File: config.mk
export PLATFORM = ihp-sg13g2
export DESIGN_NAME = vga_timing_gen_flat
export DESIGN_NICKNAME = d
export VERILOG_FILES = /design/src/rtl/vga_timing_gen_if.sv /design/src/rtl/vga_timing_gen.sv /design/src/flat_wrapper.sv
export SDC_FILE = /design/constraint.sdc
export NUM_CORES = 1
export LEC_CHECK = 0
export ABC_AREA = 1
export BUFFER_PORTS_ARGS = -buffer_cell sg13g2_buf_2
export CAP_MARGIN = 20
export CORE_UTILIZATION = 47
export CTS_CLUSTER_DIAMETER = 60
export DETAILED_ROUTE_END_ITERATION = 12
export PLACE_DENSITY_LB_ADDON = 0.12
export SETUP_SLACK_MARGIN = 0.4
export SLEW_MARGIN = 20
export SYNTH_ARGS = -nofsm -noshare
export SYNTH_HDL_FRONTEND = slang
export SYNTH_SLANG_ARGS = --single-unit
File: constraint.sdc
create_clock -name clk -period 1.2 [get_ports clk]
set_input_delay 0.06 -clock clk [delete_from_list [all_inputs] [get_ports clk]]
set_output_delay 0.06 -clock clk [all_outputs]
set_load 0.01 [all_outputs]
File: src/rtl/vga_timing_gen_if.sv
`default_nettype none
// ============================================================================
//  Module      : vga_timing_gen_if
//  Description : Raster timing bundle between the VGA timing generator
//                (master) and the pixel pipeline / renderer (slave).
//  Revision    : 1.0 - initial release
// ============================================================================
interface vga_timing_gen_if #(
    parameter int CW  = 10,
    parameter int FCW = 8
);
    logic           pix_en;
    logic [CW-1:0]  hcount;
    logic [CW-1:0]  vcount;
    logic           h_sync;
    logic           v_sync;
    logic           video_on;
    logic           line_start;
    logic           frame_start;
    logic [FCW-1:0] frame_cnt;

    // Timing generator side: consumes the pixel enable, drives the raster.
    modport master (
        input  pix_en,
        output hcount, vcount, h_sync, v_sync, video_on,
               line_start, frame_start, frame_cnt
    );

    // Consumer side: supplies the pixel enable, observes the raster.
    modport slave (
        output pix_en,
        input  hcount, vcount, h_sync, v_sync, video_on,
               line_start, frame_start, frame_cnt
    );
endinterface
`default_nettype wire

File: src/rtl/vga_timing_gen.sv
`default_nettype none
// ============================================================================
//  Module      : vga_timing_gen
//  Description : Parametrised VGA raster timing generator. Pixel/line
//                counters, polarity-selectable syncs, video-active flag and
//                one-clock line/frame start strobes. All outputs registered
//                and decoded from next-state counts (zero skew).
//                Optional completed-frame counter: VGA_TIMING_FRAME_CNT_EN.
//  Revision    : 1.0 - initial release
// ============================================================================
module vga_timing_gen #(
    parameter int CW       = 10,
    parameter int H_ACTIVE = 640,
    parameter int H_FP     = 16,
    parameter int H_SYNC   = 96,
    parameter int H_BP     = 48,
    parameter int V_ACTIVE = 480,
    parameter int V_FP     = 10,
    parameter int V_SYNC   = 2,
    parameter int V_BP     = 33,
    parameter int H_POL    = 0,
    parameter int V_POL    = 0,
    parameter int FCW      = 8
) (
    input  wire logic        clk,
    input  wire logic        rst,
    vga_timing_gen_if.master bus
);

    localparam int c_H_TOTAL = H_ACTIVE + H_FP + H_SYNC + H_BP;
    localparam int c_V_TOTAL = V_ACTIVE + V_FP + V_SYNC + V_BP;

    localparam logic [CW-1:0] c_H_LAST     = CW'(c_H_TOTAL - 1);
    localparam logic [CW-1:0] c_V_LAST     = CW'(c_V_TOTAL - 1);
    localparam logic [CW-1:0] c_H_ACT      = CW'(H_ACTIVE);
    localparam logic [CW-1:0] c_V_ACT      = CW'(V_ACTIVE);
    localparam logic [CW-1:0] c_HS_FIRST   = CW'(H_ACTIVE + H_FP);
    localparam logic [CW-1:0] c_HS_LAST    = CW'(H_ACTIVE + H_FP + H_SYNC - 1);
    localparam logic [CW-1:0] c_VS_FIRST   = CW'(V_ACTIVE + V_FP);
    localparam logic [CW-1:0] c_VS_LAST    = CW'(V_ACTIVE + V_FP + V_SYNC - 1);
    localparam logic          c_H_ACT_LVL  = 1'(H_POL);
    localparam logic          c_V_ACT_LVL  = 1'(V_POL);

    logic [CW-1:0] r_hcount;
    logic [CW-1:0] r_vcount;
    logic          r_h_sync;
    logic          r_v_sync;
    logic          r_video_on;
    logic          r_line_start;
    logic          r_frame_start;

    logic [CW-1:0] w_h_next;
    logic [CW-1:0] w_v_next;
    logic          w_h_wrap;
    logic          w_v_wrap;
    logic          w_hs_on;
    logic          w_vs_on;
    logic          w_video_next;

    assign w_h_wrap = bus.pix_en && (r_hcount == c_H_LAST);
    assign w_v_wrap = w_h_wrap && (r_vcount == c_V_LAST);

    // Next-state counts; everything registered below is decoded from these so
    // the syncs and video flag line up with the counters they describe.
    always_comb begin
        w_h_next = r_hcount;
        w_v_next = r_vcount;
        if (bus.pix_en) begin
            w_h_next = w_h_wrap ? '0 : r_hcount + CW'(1);
        end
        if (w_h_wrap) begin
            w_v_next = w_v_wrap ? '0 : r_vcount + CW'(1);
        end
    end

    assign w_hs_on      = (w_h_next >= c_HS_FIRST) && (w_h_next <= c_HS_LAST);
    assign w_vs_on      = (w_v_next >= c_VS_FIRST) && (w_v_next <= c_VS_LAST);
    assign w_video_next = (w_h_next < c_H_ACT) && (w_v_next < c_V_ACT);

    // Raster state and registered decodes; strobes fire only on a real wrap,
    // so the reset-release cycle is never strobed.
    always_ff @(posedge clk or posedge rst) begin
        if (rst) begin
            r_hcount      <= '0;
            r_vcount      <= '0;
            r_h_sync      <= ~c_H_ACT_LVL;
            r_v_sync      <= ~c_V_ACT_LVL;
            r_video_on    <= 1'b1;
            r_line_start  <= 1'b0;
            r_frame_start <= 1'b0;
        end else begin
            r_hcount      <= w_h_next;
            r_vcount      <= w_v_next;
            r_h_sync      <= w_hs_on ? c_H_ACT_LVL : ~c_H_ACT_LVL;
            r_v_sync      <= w_vs_on ? c_V_ACT_LVL : ~c_V_ACT_LVL;
            r_video_on    <= w_video_next;
            r_line_start  <= w_h_wrap;
            r_frame_start <= w_v_wrap;
        end
    end

    assign bus.hcount      = r_hcount;
    assign bus.vcount      = r_vcount;
    assign bus.h_sync      = r_h_sync;
    assign bus.v_sync      = r_v_sync;
    assign bus.video_on    = r_video_on;
    assign bus.line_start  = r_line_start;
    assign bus.frame_start = r_frame_start;

`ifdef VGA_TIMING_FRAME_CNT_EN
    logic [FCW-1:0] r_frame_cnt;

    // Completed-frame counter, stepping on the same edge that raises frame_start.
    always_ff @(posedge clk or posedge rst) begin
        if (rst) begin
            r_frame_cnt <= '0;
        end else if (w_v_wrap) begin
            r_frame_cnt <= r_frame_cnt + FCW'(1);
        end
    end

    assign bus.frame_cnt = r_frame_cnt;
`else
    assign bus.frame_cnt = {FCW{1'b0}};
`endif

endmodule
`default_nettype wire

File: src/flat_wrapper.sv
// flat-port wrapper written by rule: the top's interface ports become plain ports
module vga_timing_gen_flat 
#(
    parameter int CW       = 10,
    parameter int H_ACTIVE = 640,
    parameter int H_FP     = 16,
    parameter int H_SYNC   = 96,
    parameter int H_BP     = 48,
    parameter int V_ACTIVE = 480,
    parameter int V_FP     = 10,
    parameter int V_SYNC   = 2,
    parameter int V_BP     = 33,
    parameter int H_POL    = 0,
    parameter int V_POL    = 0,
    parameter int FCW      = 8
)
  (clk, rst, bus_pix_en, bus_hcount, bus_vcount, bus_h_sync, bus_v_sync, bus_video_on, bus_line_start, bus_frame_start, bus_frame_cnt);
  vga_timing_gen_if #(.CW(CW), .FCW(FCW)) bus_i ();
  input  wire logic clk;
  input  wire logic rst;
  input wire logic [$bits(bus_i.pix_en)-1:0] bus_pix_en;
  output wire logic [$bits(bus_i.hcount)-1:0] bus_hcount;
  output wire logic [$bits(bus_i.vcount)-1:0] bus_vcount;
  output wire logic [$bits(bus_i.h_sync)-1:0] bus_h_sync;
  output wire logic [$bits(bus_i.v_sync)-1:0] bus_v_sync;
  output wire logic [$bits(bus_i.video_on)-1:0] bus_video_on;
  output wire logic [$bits(bus_i.line_start)-1:0] bus_line_start;
  output wire logic [$bits(bus_i.frame_start)-1:0] bus_frame_start;
  output wire logic [$bits(bus_i.frame_cnt)-1:0] bus_frame_cnt;
  assign bus_i.pix_en = bus_pix_en;
  assign bus_hcount = bus_i.hcount;
  assign bus_vcount = bus_i.vcount;
  assign bus_h_sync = bus_i.h_sync;
  assign bus_v_sync = bus_i.v_sync;
  assign bus_video_on = bus_i.video_on;
  assign bus_line_start = bus_i.line_start;
  assign bus_frame_start = bus_i.frame_start;
  assign bus_frame_cnt = bus_i.frame_cnt;
  vga_timing_gen #(.CW(CW), .H_ACTIVE(H_ACTIVE), .H_FP(H_FP), .H_SYNC(H_SYNC), .H_BP(H_BP), .V_ACTIVE(V_ACTIVE), .V_FP(V_FP), .V_SYNC(V_SYNC), .V_BP(V_BP), .H_POL(H_POL), .V_POL(V_POL), .FCW(FCW)) u_core (.clk(clk), .rst(rst), .bus(bus_i));
endmodule
# Yosys cells after proc, flatten, opt, wreduce, memory -nomap -nowiden
# Cells that the tools add are included.
word_totals:
  latch_bits: 0
  register_bits: 25
  n_memories: 0
  in_bits: 3
  rom_bits: 0
  mem_bits_rw: 0
op_classes:
  reduce_logical: 5
  n_bitwise: 0
  n_div: 0
  n_mul: 0
  order_cmp: 6
  muxes: 6
  eq_ne: 2
  addsub: 2
  shifts: 0
op_table:
  columns: ["operator", "n"]
  rows:
  - ["10-bit 2-to-1 mux", 4]
  - ["10-bit by 1-bit adder with 10-bit output, second input constant", 2]
  - ["10-bit == test, second input constant", 2]
  - ["10-bit >= comparator, second input constant", 1]
  - ["10-bit by 9-bit >= comparator with 1-bit output, second input constant", 1]
  - ["10-bit less-or-equal comparator, second input constant", 1]
  - ["10-bit by 9-bit less-or-equal comparator with 1-bit output, second input constant", 1]
  - ["10-bit less-than comparator, second input constant", 1]
  - ["10-bit by 9-bit less-than comparator with 1-bit output, second input constant", 1]
  - ["1-bit logical AND", 5]
  - ["1-bit 2-to-1 mux", 2]

# Longest topological paths before layout
# Gate-level depths: netlist of the first run.
depth:
  depth_word: 8
  depth_mapped: 12

# Worst setup path after synthesis of the first run
# No wires, ideal clock.
synth_timing:
  kind: "reg2reg"
  startpoint: "reg u_core.r_hcount[0] (netlist: u_core.bus.hcount[0])"
  endpoint: "reg u_core.r_video_on (netlist: u_core.bus.video_on)"
  t_arrival_ns: 1.115
  required_time_ns: 1.081
  path_buffers: 0
  path_stages_with_launch: 9
  synth_period_minus_slack_ns: 1.234
  path_slack_ns: -0.034
  setup_ns: 0.119
  cell_sequence: "dfrbpq_1 > nand3_1 > nor2_2 > nand4_1 > nor3_2 > nand2_2 > nand3_1 > nor2b_1 > nand2_2"
synth_between:
  elab_chain_len: 7
  elab_cells_between_ends: 11
  cone_classes: "add/sub: 1; order compare: 2; eq/ne: 1; mux: 4; reduce/logical: 3"
synth_lines:
  columns: ["item", "line", "text"]
  rows:
  - ["start: declaration", "vga_timing_gen.sv:44", "logic [CW-1:0] r_hcount;"]
  - ["start signal: assignment", "vga_timing_gen.sv:92", "r_hcount <= w_h_next;"]
  - ["parallel branches: the longest is 6 deep, another holds 10-bit by 1-bit adder with 10-bit output", null, null]
  - ["1-bit logical AND (*)", "vga_timing_gen.sv:78", "assign w_video_next = (w_h_next < c_H_ACT) && (w_v_next < c_V_ACT);"]
  - ["end signal: assignment", "vga_timing_gen.sv:96", "r_video_on <= w_video_next;"]
  - ["end: declaration", "vga_timing_gen.sv:48", "logic r_video_on;"]
# Every way passes the cells marked *.

# Worst setup path after layout of the first run
layout_timing:
  startpoint: "reg u_core.r_hcount[0] (netlist: u_core.bus.hcount[0])"
  endpoint: "reg u_core.r_hcount[9] (netlist: u_core.bus.hcount[9])"
layout_between:
  elab_chain_len: 4
  elab_cells_between_ends: 5
  cone_classes: "add/sub: 1; eq/ne: 1; mux: 2; reduce/logical: 1"
layout_lines:
  columns: ["item", "line", "text"]
  rows:
  - ["parallel branches: the longest is 2 deep, another holds 10-bit by 1-bit adder with 10-bit output", null, null]
  - ["10-bit 2-to-1 mux (*)", "vga_timing_gen.sv:69", "w_h_next = w_h_wrap ? '0 : r_hcount + CW'(1);"]
  - ["10-bit 2-to-1 mux (*)", "vga_timing_gen.sv:68", "if (bus.pix_en) begin"]
  - ["via u_core.w_h_next[9]", "vga_timing_gen.sv:52", "logic [CW-1:0] w_h_next;"]
# Mark *: on every way through the listed nets, which the timed path passes.

==> results of run 1 <==
==> cell usage after synthesis (all sizes together) <==
cell type	instances	area (sq um)
tielo	1	7.258
inv	24	130.6
buf	8	58.06
nand4	4	43.55
and3	2	25.40
xor2	1	14.52
nor3	5	59.88
o21ai	1	9.072
nor4	2	21.77
xnor2	7	101.6
nor2b	6	65.32
dfrbpq	25	1225
nand2b	2	18.14
nand3	11	99.79
nand3b	1	12.70
a21oi	4	36.29
nor2	18	134.3
nand2	23	181.4
==> how the worst max path moves through the flow <==
| stage | end | slack, ns |
|---|---|---|
| 2_1_floorplan | u_core.bus.video_on | -0.01 |
| 6_report | u_core.bus.hcount[9] | -0.07 |
| 5_1_grt | u_core.bus.video_on | -0.17 |
| 4_1_cts | u_core.bus.v_sync | -0.02 |
| 3_3_place_gp | u_core.bus.v_sync | -0.06 |
| 3_5_place_dp | u_core.bus.v_sync | -0.04 |
==> layout make-up <==
class                      instances  area [sq um]  share of cell area
inverter                          24         141.5             0.04370
multi-input combinational         87         925.3              0.2857
timing repair buffer              96         818.3              0.2527
sequential                        25          1234              0.3810
tie                                8         58.06             0.01793
clock inverter                     3         16.33            0.005042
clock buffer                       5         45.36             0.01401
==> cells by family (layout without fill, tap and decap cells) <==
kind of cell           after synthesis  after routing
AND/OR/NAND/NOR                     74             74
AO/OA/AOI/OAI                        5              5
flip-flops                          25             25
buffers and inverters               32            128
other                                1              8
XOR/XNOR                             8              8
==> worst reg2reg max path: stages, from the launching register on <==
cell	delay [ns]
dfrbpq_2	0.21
nand2_2	0.06
nor2b_2	0.08
nand4_1	0.16
buf_2	0.13
nor3_2	0.15
nand3_1	0.11
nand3_1	0.10
buf_1	0.09
buf_1	0.06
inv_1	0.02
==> what timing repair did <==
item | 4_1_cts | 5_1_grt
pin swaps | 20 | 9
setup buffers | 34 | 2
setup endpoints to repair | 20 | 23
endpoints found under the hold margin | 1 | 0
hold buffers | 1 | 0
gates resized for setup | 25 | 11
==> state kept, by name (all words and copies together) (netlist names) <==
register                cells
u_core.bus.hcount          10
u_core.bus.vcount          10
u_core.bus.frame_start      1
u_core.bus.h_sync           1
u_core.bus.line_start       1
u_core.bus.v_sync           1
u_core.bus.video_on         1
==> report_power, final <==
group | internal, mW | switching, mW
logic | 0.272 | 0.287
clock network | 0.0913 | 0.174
registers | 1.27 | 0.0499
total | 1.64 | 0.511
==> through the flow <==
step | power, mW | std cells
after detailed placement | 1.764 | 203
after global placement | 1.744 | 203
final | 2.146 | 248
after CTS | 2.128 | 246
after floorplan | 1.552 | 152
after global routing | 2.252 | 248
==> layer usage <==
metal	vias up	wire length, microns	part of all wire	GRT usage
Metal2	537	2690	0.57	0.1758
Metal5	-	0	0	0
Metal3	24	1907	0.40	0.08718
Metal4	0	129	0.027	0
Metal1	661	-	-	-
==> qor.txt, run 1 <==
RSZ-0062 raised after global routing: true
Final clock skew: 0.005314 ns
Row count: 17
PnR worst setup slack: -0.06608 ns
Commonest non-fill, non-tap cells in the layout: buf_1, buf_2, inv_1
Number of max-cap violations: 0
Nets: 250
Initial antenna violation count: 0
Crit path max fanout: 3
Largest family of logic cells by synthesized area: simple AND/OR/NAND/NOR gates
Vias/cell: 4.927
Commonest non-fill, non-tap cell in the layout: buf_1
Routed vias: 1222
Flops & latches, synth: 25
Well Taps: 0
PortBufs: 27
Post-route ant nets: 0
Clk sinks: 25
Worst-case reg-to-reg path depth: 10
Dpl hpwl: 3391 microns
Synth warnings: 1
First-pass GRT wire length: 7459 microns
Worst EP required: 1.30 ns
Post-place setup slack: -0.04445 ns
Status: complete, but fails checks
Routability cong.: 0.5663
PwrDens: 662.7 nW/um^2
Clock root cell: buf_2
Total Routing Usage GR: 0.06283
Library cells used by synthesis: 22
DR WL/cell: 19.06 microns
Residual DRC: 0
Simple-gate portion of the synthesized area: 0.2951
Failing checks: setup timing
DIE AREA: 10840 sq um
DRT iter0 DRCs: 38
TritonCTS clock tree: done
Xor-xnor portion of the synthesized cell area: 0.05174
# IOs: 36
Post-Syn Instances: 145
Avg Cell Area, Syn: 15.48 sq um
Hold Crit Class: in2reg
Crit path time final: 1.266 ns
Max Buffers Root-to-Sink: 2
Buffer and inverter count on the worst path: 4
Worst r2r src: u_core.bus.hcount[0]
Placed cell areas: 2745 sq um
Clock latency on the worst-skew pair: 0.21 ns
Mux contribution to synthesized area: 0
Fin crit share: 1.055
Synth-to-Final Area Change: 44.30%
Complex-gate fraction of the synthesized area: 0.02021
Post-synthesis sequential area ratio: 0.5457
Lkg Pwr: 93.47 nW
Drt pass-1 iters: 4
Share of cells above drive strength 1: 0.3387
Setup violations, final: 9
Hold endpoint: u_core.bus.hcount[3]
Relative slew slack: 0.9115
Min-delay src: bus_pix_en
Critical path class: reg2reg
Final core occ: 0.7343
Slew Viols, Final: 0
Core area: 4411 sq um
Worst R2R End: u_core.bus.hcount[9]
Grt ovf: 0
Top delay family on crit path: simple AND/OR/NAND/NOR gates
CP max stage delay: 0.21 ns
Crit end category: flop
Die H: 104.1 microns
Worst-path clk slew: 0.07 ns
Design area: 3239 sq um
Post-Route WL: 4726 microns
CTS Buf Count: 5
Largest net degree at the start of global routing: 9
Vias in the first global route: 1254
Starting Density: 0.5088
Reg2reg setup slack: -0.07 ns
Worst path arrival time: 1.37 ns
Hold Fails Final Rpt: 0
Worst setup SP type: flop
Filler cells: 205
Die width: 104.1 microns
Setup TNS: -0.2865 ns
Fin Hold WS: 0.1623 ns
FMAX: 789.8 MHz
Critical path, cell by cell: nand2_2 -> nor2b_2 -> nand4_1 -> buf_2 -> nor3_2 -> nand3_1 -> nand3_1 -> buf_1 -> buf_1 -> inv_1
Post-Syn Area: 2244 sq um
Max-fanout violation count: 0
VDD IR-drop max: 0.003565 V
WHS Path Cells: 4
Htree depth: 2
Critical Path Stages: 10
Slew of the pin with the lowest slew margin: 0.2219 ns
Crit path max-delay cell type: dfrbpq_2
Worst setup path startpoint: u_core.bus.hcount[0]
Antenna cells: 0
Power figures use the tool's default switching activity.
==> run 2: changes to the inputs <==
--- a/config.mk
+++ b/config.mk
@@ -8,7 +8,8 @@
 export ABC_AREA = 1
 export BUFFER_PORTS_ARGS = -buffer_cell sg13g2_buf_2
 export CAP_MARGIN = 20
-export CORE_UTILIZATION = 47
+export CORE_ASPECT_RATIO = 0.75
+export CORE_UTILIZATION = 36
 export CTS_CLUSTER_DIAMETER = 60
 export DETAILED_ROUTE_END_ITERATION = 12
 export PLACE_DENSITY_LB_ADDON = 0.12
==> qor.txt, run 2 (synthesis gave the netlist of run 1 again) <==
CTS Buf Count: 5
Switching share of power: 0.2341
Htree depth: 2
Antenna cells: 0
Post-CTS Hold Fix Bufs: 0
Drt pass-1 iters: 4
Commonest non-fill, non-tap cell in the layout: buf_1
Hold Crit Class: in2reg
Initial antenna violation count: 0
Synth-to-Final Area Change: 47.29%
Residual DRC: 0
Sequential share of power: 0.598
Share of cells above drive strength 1: 0.3608
PnR worst setup slack: -0.1202 ns
Starting Density: 0.3850
Failing checks: setup timing
PwrDens: 675.7 nW/um^2
Dpl hpwl: 3598 microns
Internal: 1.711 mW
Setup violations, final: 10
Relative slew slack: 0.9169
Largest net degree at the start of global routing: 9
Worst r2r src: u_core.bus.hcount[0]
Routability cong.: 0.5331
Core area: 5830 sq um
Post-route ant nets: 0
Status: complete, but fails checks
Commonest non-fill, non-tap cells in the layout: buf_1, buf_2, inv_1
Total Routing Usage GR: 0.05908
Grt ovf: 0
Worst path arrival time: 1.41 ns
Post-Route WL: 5317 microns
Vias/cell: 5.016
Crit end category: flop
Row count: 17
Worst setup SP type: flop
Slew Viols, Final: 0
Clk sinks: 25
Vias in the first global route: 1390
DRT iter0 DRCs: 97
Nets: 257
DIE AREA: 13040 sq um
Routed vias: 1279
Die H: 103.4 microns
RSZ-0062 raised after global routing: true
Crit path max fanout: 3
# IOs: 36
Clock root cell: buf_4
Fin Hold WS: 0.02413 ns
Crit path time final: 1.320 ns
Slew of the pin with the lowest slew margin: 0.2083 ns
DR WL/cell: 20.85 microns
Worst EP required: 1.29 ns
P_sw: 0.5229 mW
Final clock skew: 0.006844 ns
TritonCTS clock tree: done
Clock latency on the worst-skew pair: 0.20 ns
PortBufs: 27
Lkg Pwr: 170.9 nW
First-pass GRT wire length: 8438 microns
Number of max-cap violations: 0
Well Taps: 0
Setup TNS: -0.5174 ns
Combinational Power Share: 0.241
Max Buffers Root-to-Sink: 2
Max-fanout violation count: 0
VDD IR-drop max: 0.006743 V
Fin crit share: 1.100
FMAX: 757.4 MHz
Critical path class: reg2reg
Min-delay src: bus_pix_en
Clock share of power: 0.161
Hold Fails Final Rpt: 0
Die width: 126.2 microns
Worst setup path startpoint: u_core.bus.hcount[0]
Worst-path clk slew: 0.05 ns
==> run 2: per-layer routing <==
| layer | wire length (microns) | global-route usage | part of all wire | vias up |
|---|---|---|---|---|
| Metal5 | 0 | 0 | 0 | - |
| Metal2 | 2886 | 0.1473 | 0.54 | 580 |
| Metal3 | 2344 | 0.09404 | 0.44 | 22 |
| Metal4 | 86 | 0.001455 | 0.016 | 0 |
| Metal1 | - | - | - | 677 |
==> run 2: final cells by class <==
class                   instances  area, sq um
clock inverters                 3        16.33
inverters                      24        139.7
repair buffers                103        845.5
flip-flops and latches         25         1234
multi-input cells              87        939.9
fillers                       359         2524
tie cells                       8        58.06
clock buffers                   5        72.58
==> run 2: critical path, cell delays in order (launching register included) <==
cell and delay [ns]:
dfrbpq_2 0.21, nand2_2 0.06, buf_1 0.07, buf_1 0.07, buf_1 0.06, buf_1 0.07, buf_1 0.07, buf_1 0.06
buf_1 0.06, buf_1 0.06, buf_1 0.07, buf_1 0.06, buf_1 0.06, buf_1 0.06, buf_2 0.07, xnor2_1 0.08
==> run 2: stage by stage <==
step | std cells | instance area, sq um | setup WS (ns) | util | power, mW
after detailed placement | 210 | 2800 | -0.07962 | 0.4802 | 1.794
after floorplan | 152 | 2324 | -0.01408 | - | 1.552
after global placement | 210 | 2800 | -0.04259 | 0.4802 | 1.777
after global routing | 255 | 3306 | -0.2135 | 0.5671 | 2.336
final | 255 | 3306 | -0.1202 | 0.5671 | 2.234
after CTS | 247 | 3186 | -0.04060 | 0.5465 | 2.215
==> run 2: timing repair <==
item / CTS / global route
gates resized for setup: 22 / 16
setup buffers: 29 / 8
pin swaps: 20 / 17
endpoints found under the setup margin: 21 / 22
==> run 2: final timing paths <==
check / to / slack (ns) / cells past startpoint
worst max-delay path: u_core.bus.hcount[1] / -0.12 / 15
worst min-delay path: u_core.bus.hcount[0] / 0.02 / 2
min in group asynchronous: u_core.bus.hcount[4] / 0.21 / 2
worst min register to register: u_core.bus.vcount[8] / 0.33 / 2
max in group asynchronous: u_core.bus.vcount[9] / 0.71 / 3
worst max register to register: u_core.bus.hcount[1] / -0.12 / 15
==> run 2: power by group through the flow <==
stage | registers, mW | logic (mW) | clock network, mW
floorplan | 1.39 | 0.164 | 0
global placement | 1.34 | 0.437 | 0
detailed placement | 1.35 | 0.448 | 0
CTS | 1.33 | 0.521 | 0.363
global route | 1.34 | 0.589 | 0.403
finish | 1.34 | 0.538 | 0.359
==> run 3: changes to the inputs <==
--- a/config.mk
+++ b/config.mk
@@ -10,9 +10,7 @@
 export CAP_MARGIN = 20
 export CORE_ASPECT_RATIO = 0.75
 export CORE_UTILIZATION = 36
-export CTS_CLUSTER_DIAMETER = 60
 export DETAILED_ROUTE_END_ITERATION = 12
-export PLACE_DENSITY_LB_ADDON = 0.12
 export SETUP_SLACK_MARGIN = 0.4
 export SLEW_MARGIN = 20
 export SYNTH_ARGS = -nofsm -noshare
==> qor.txt, run 3 (synthesis gave the netlist of run 1 again) <==
First-pass GRT wire length: 8431 microns
Commonest non-fill, non-tap cells in the layout: buf_1, buf_2, inv_1
DRT iter0 DRCs: 94
RSZ-0062 raised after global routing: true
Worst r2r src: u_core.bus.hcount[1]
Clock share of power: 0.156
Reg2reg setup slack: -0.09 ns
Placed cell areas: 2716 sq um
Pwr Total: 2.179 mW
Routed length on Metal4: 405 microns
Number of max-cap violations: 0
Filler cells: 337
Clock latency on the worst-skew pair: 0.20 ns
Clk sinks: 25
Sequential share of power: 0.614
Metal3 wire length: 2215 microns
FF+latch area: 1236 sq um
Critical path class: reg2reg
Grt peak-use layer: Metal2
Non-Filler Instances: 242
Relative slew slack: 0.9092
DR WL/cell: 22.02 microns
Dpl cells: 199
FMAX: 775.5 MHz
Dpl hpwl: 3686 microns
Nets: 244
Worst EP required: 1.28 ns
PwrDens: 683.4 nW/um^2
Routability cong.: 0.5159
Row count: 17
Multi-input gate area: 923.5 sq um
Failing checks: setup timing
VDD IR-drop max: 0.005623 V
Max Buffers Root-to-Sink: 2
Metal3 Use GR: 0.08439
Core area: 5830 sq um
Design area: 3188 sq um
Grt ovf: 0
Max-fanout violation count: 0
Switching share of power: 0.2318
Clock root cell: buf_4
Final clock skew: 0.007781 ns
Fin Hold WS: 0.02865 ns
Vias/cell: 5.343
WHS Path Cells: 2
Drt pass-1 iters: 4
Slew of the pin with the lowest slew margin: 0.2276 ns
Largest net degree at the start of global routing: 9
Htree depth: 2
Min-delay src: bus_pix_en
Fin crit share: 1.075
Worst path arrival time: 1.37 ns
Metal2 wire length: 2708 microns
Status: complete, but fails checks
Metal2 usage: 0.1538
Well Taps: 0
Initial antenna violation count: 0
Final core occ: 0.5468
Routed vias: 1293
Post-place setup slack: -0.1024 ns
Starting Density: 0.3850
PortBufs: 27
Post-route ant nets: 0
Post-Route WL: 5330 microns
Worst setup path startpoint: u_core.bus.hcount[1]
CTS Buf Count: 5
Residual DRC: 0
Commonest non-fill, non-tap cell in the layout: buf_1
Internal: 1.673 mW
Slew Viols, Final: 0
Combinational Power Share: 0.230
Die H: 103.4 microns
Worst setup SP type: flop
Hold Fails Final Rpt: 0
Share of cells above drive strength 1: 0.3471
Synth-to-Final Area Change: 42.04%
Crit end category: flop
Worst-case reg-to-reg path depth: 13
Lkg Pwr: 181.3 nW
P_sw: 0.5049 mW
Total Routing Usage GR: 0.05853
Post-CTS Hold Fix Bufs: 0
# IOs: 36
Setup violations, final: 8
Crit path time final: 1.289 ns
GRT Metal4 Usage: 0.005091
Worst-path clk slew: 0.05 ns
Setup TNS: -0.3430 ns
TritonCTS clock tree: done
DIE AREA: 13040 sq um
Die width: 126.2 microns
Hold Crit Class: in2reg
PnR worst setup slack: -0.08942 ns
Crit path max fanout: 3
Vias in the first global route: 1354
Antenna cells: 0
run 3: path summary, 6_finish.rpt:
kind | endpoint
hold / removal | u_core.bus.hcount[0]
setup / recovery | u_core.bus.hcount[2]
setup reg to reg | u_core.bus.hcount[2]
hold reg to reg | u_core.bus.vcount[8]
min in group asynchronous | u_core.bus.hcount[6]
max in group asynchronous | u_core.bus.frame_start
run 3: what timing repair did:
item / 4_1_cts / 5_1_grt
setup buffers: 28 / 7
resized for setup: 18 / 15
endpoints found under the hold margin: 0 / 0
pin swaps: 18 / 10
endpoints found under the setup margin: 20 / 22
run 3: routing by layer:
metal	vias up	share of wire
Metal2	586	0.51
Metal3	56	0.42
Metal5	-	0
Metal4	0	0.076
Metal1	651	-
run 3: final cells by class:
| type | instances | area share |
|---|---|---|
| flip-flops and latches | 25 | 0.3876 |
| multi-input cells | 87 | 0.2897 |
| repair buffers | 90 | 0.2322 |
| inverters | 24 | 0.04439 |
| clock buffers | 5 | 0.02277 |
| tie cells | 8 | 0.01821 |
| clock inverters | 3 | 0.005122 |
run 3: worst max-delay path, stage by stage, from the launching register on:
cell and delay, ns:
dfrbpq_2 0.20, nand3_1 0.12, buf_1 0.09, buf_1 0.06, buf_1 0.07, buf_1 0.06
buf_1 0.06, buf_1 0.06, buf_1 0.07, buf_1 0.07, buf_1 0.07, buf_1 0.06
buf_2 0.07, xnor2_1 0.09
run 3: power groups by stage:
stage,Clock (mW),Combinational [mW],Sequential (mW)
after floorplan,0,0.164,1.39
after global placement,0,0.390,1.34
after detailed placement,0,0.406,1.34
after CTS,0.348,0.466,1.33
after global routing,0.385,0.549,1.35
final,0.341,0.500,1.34
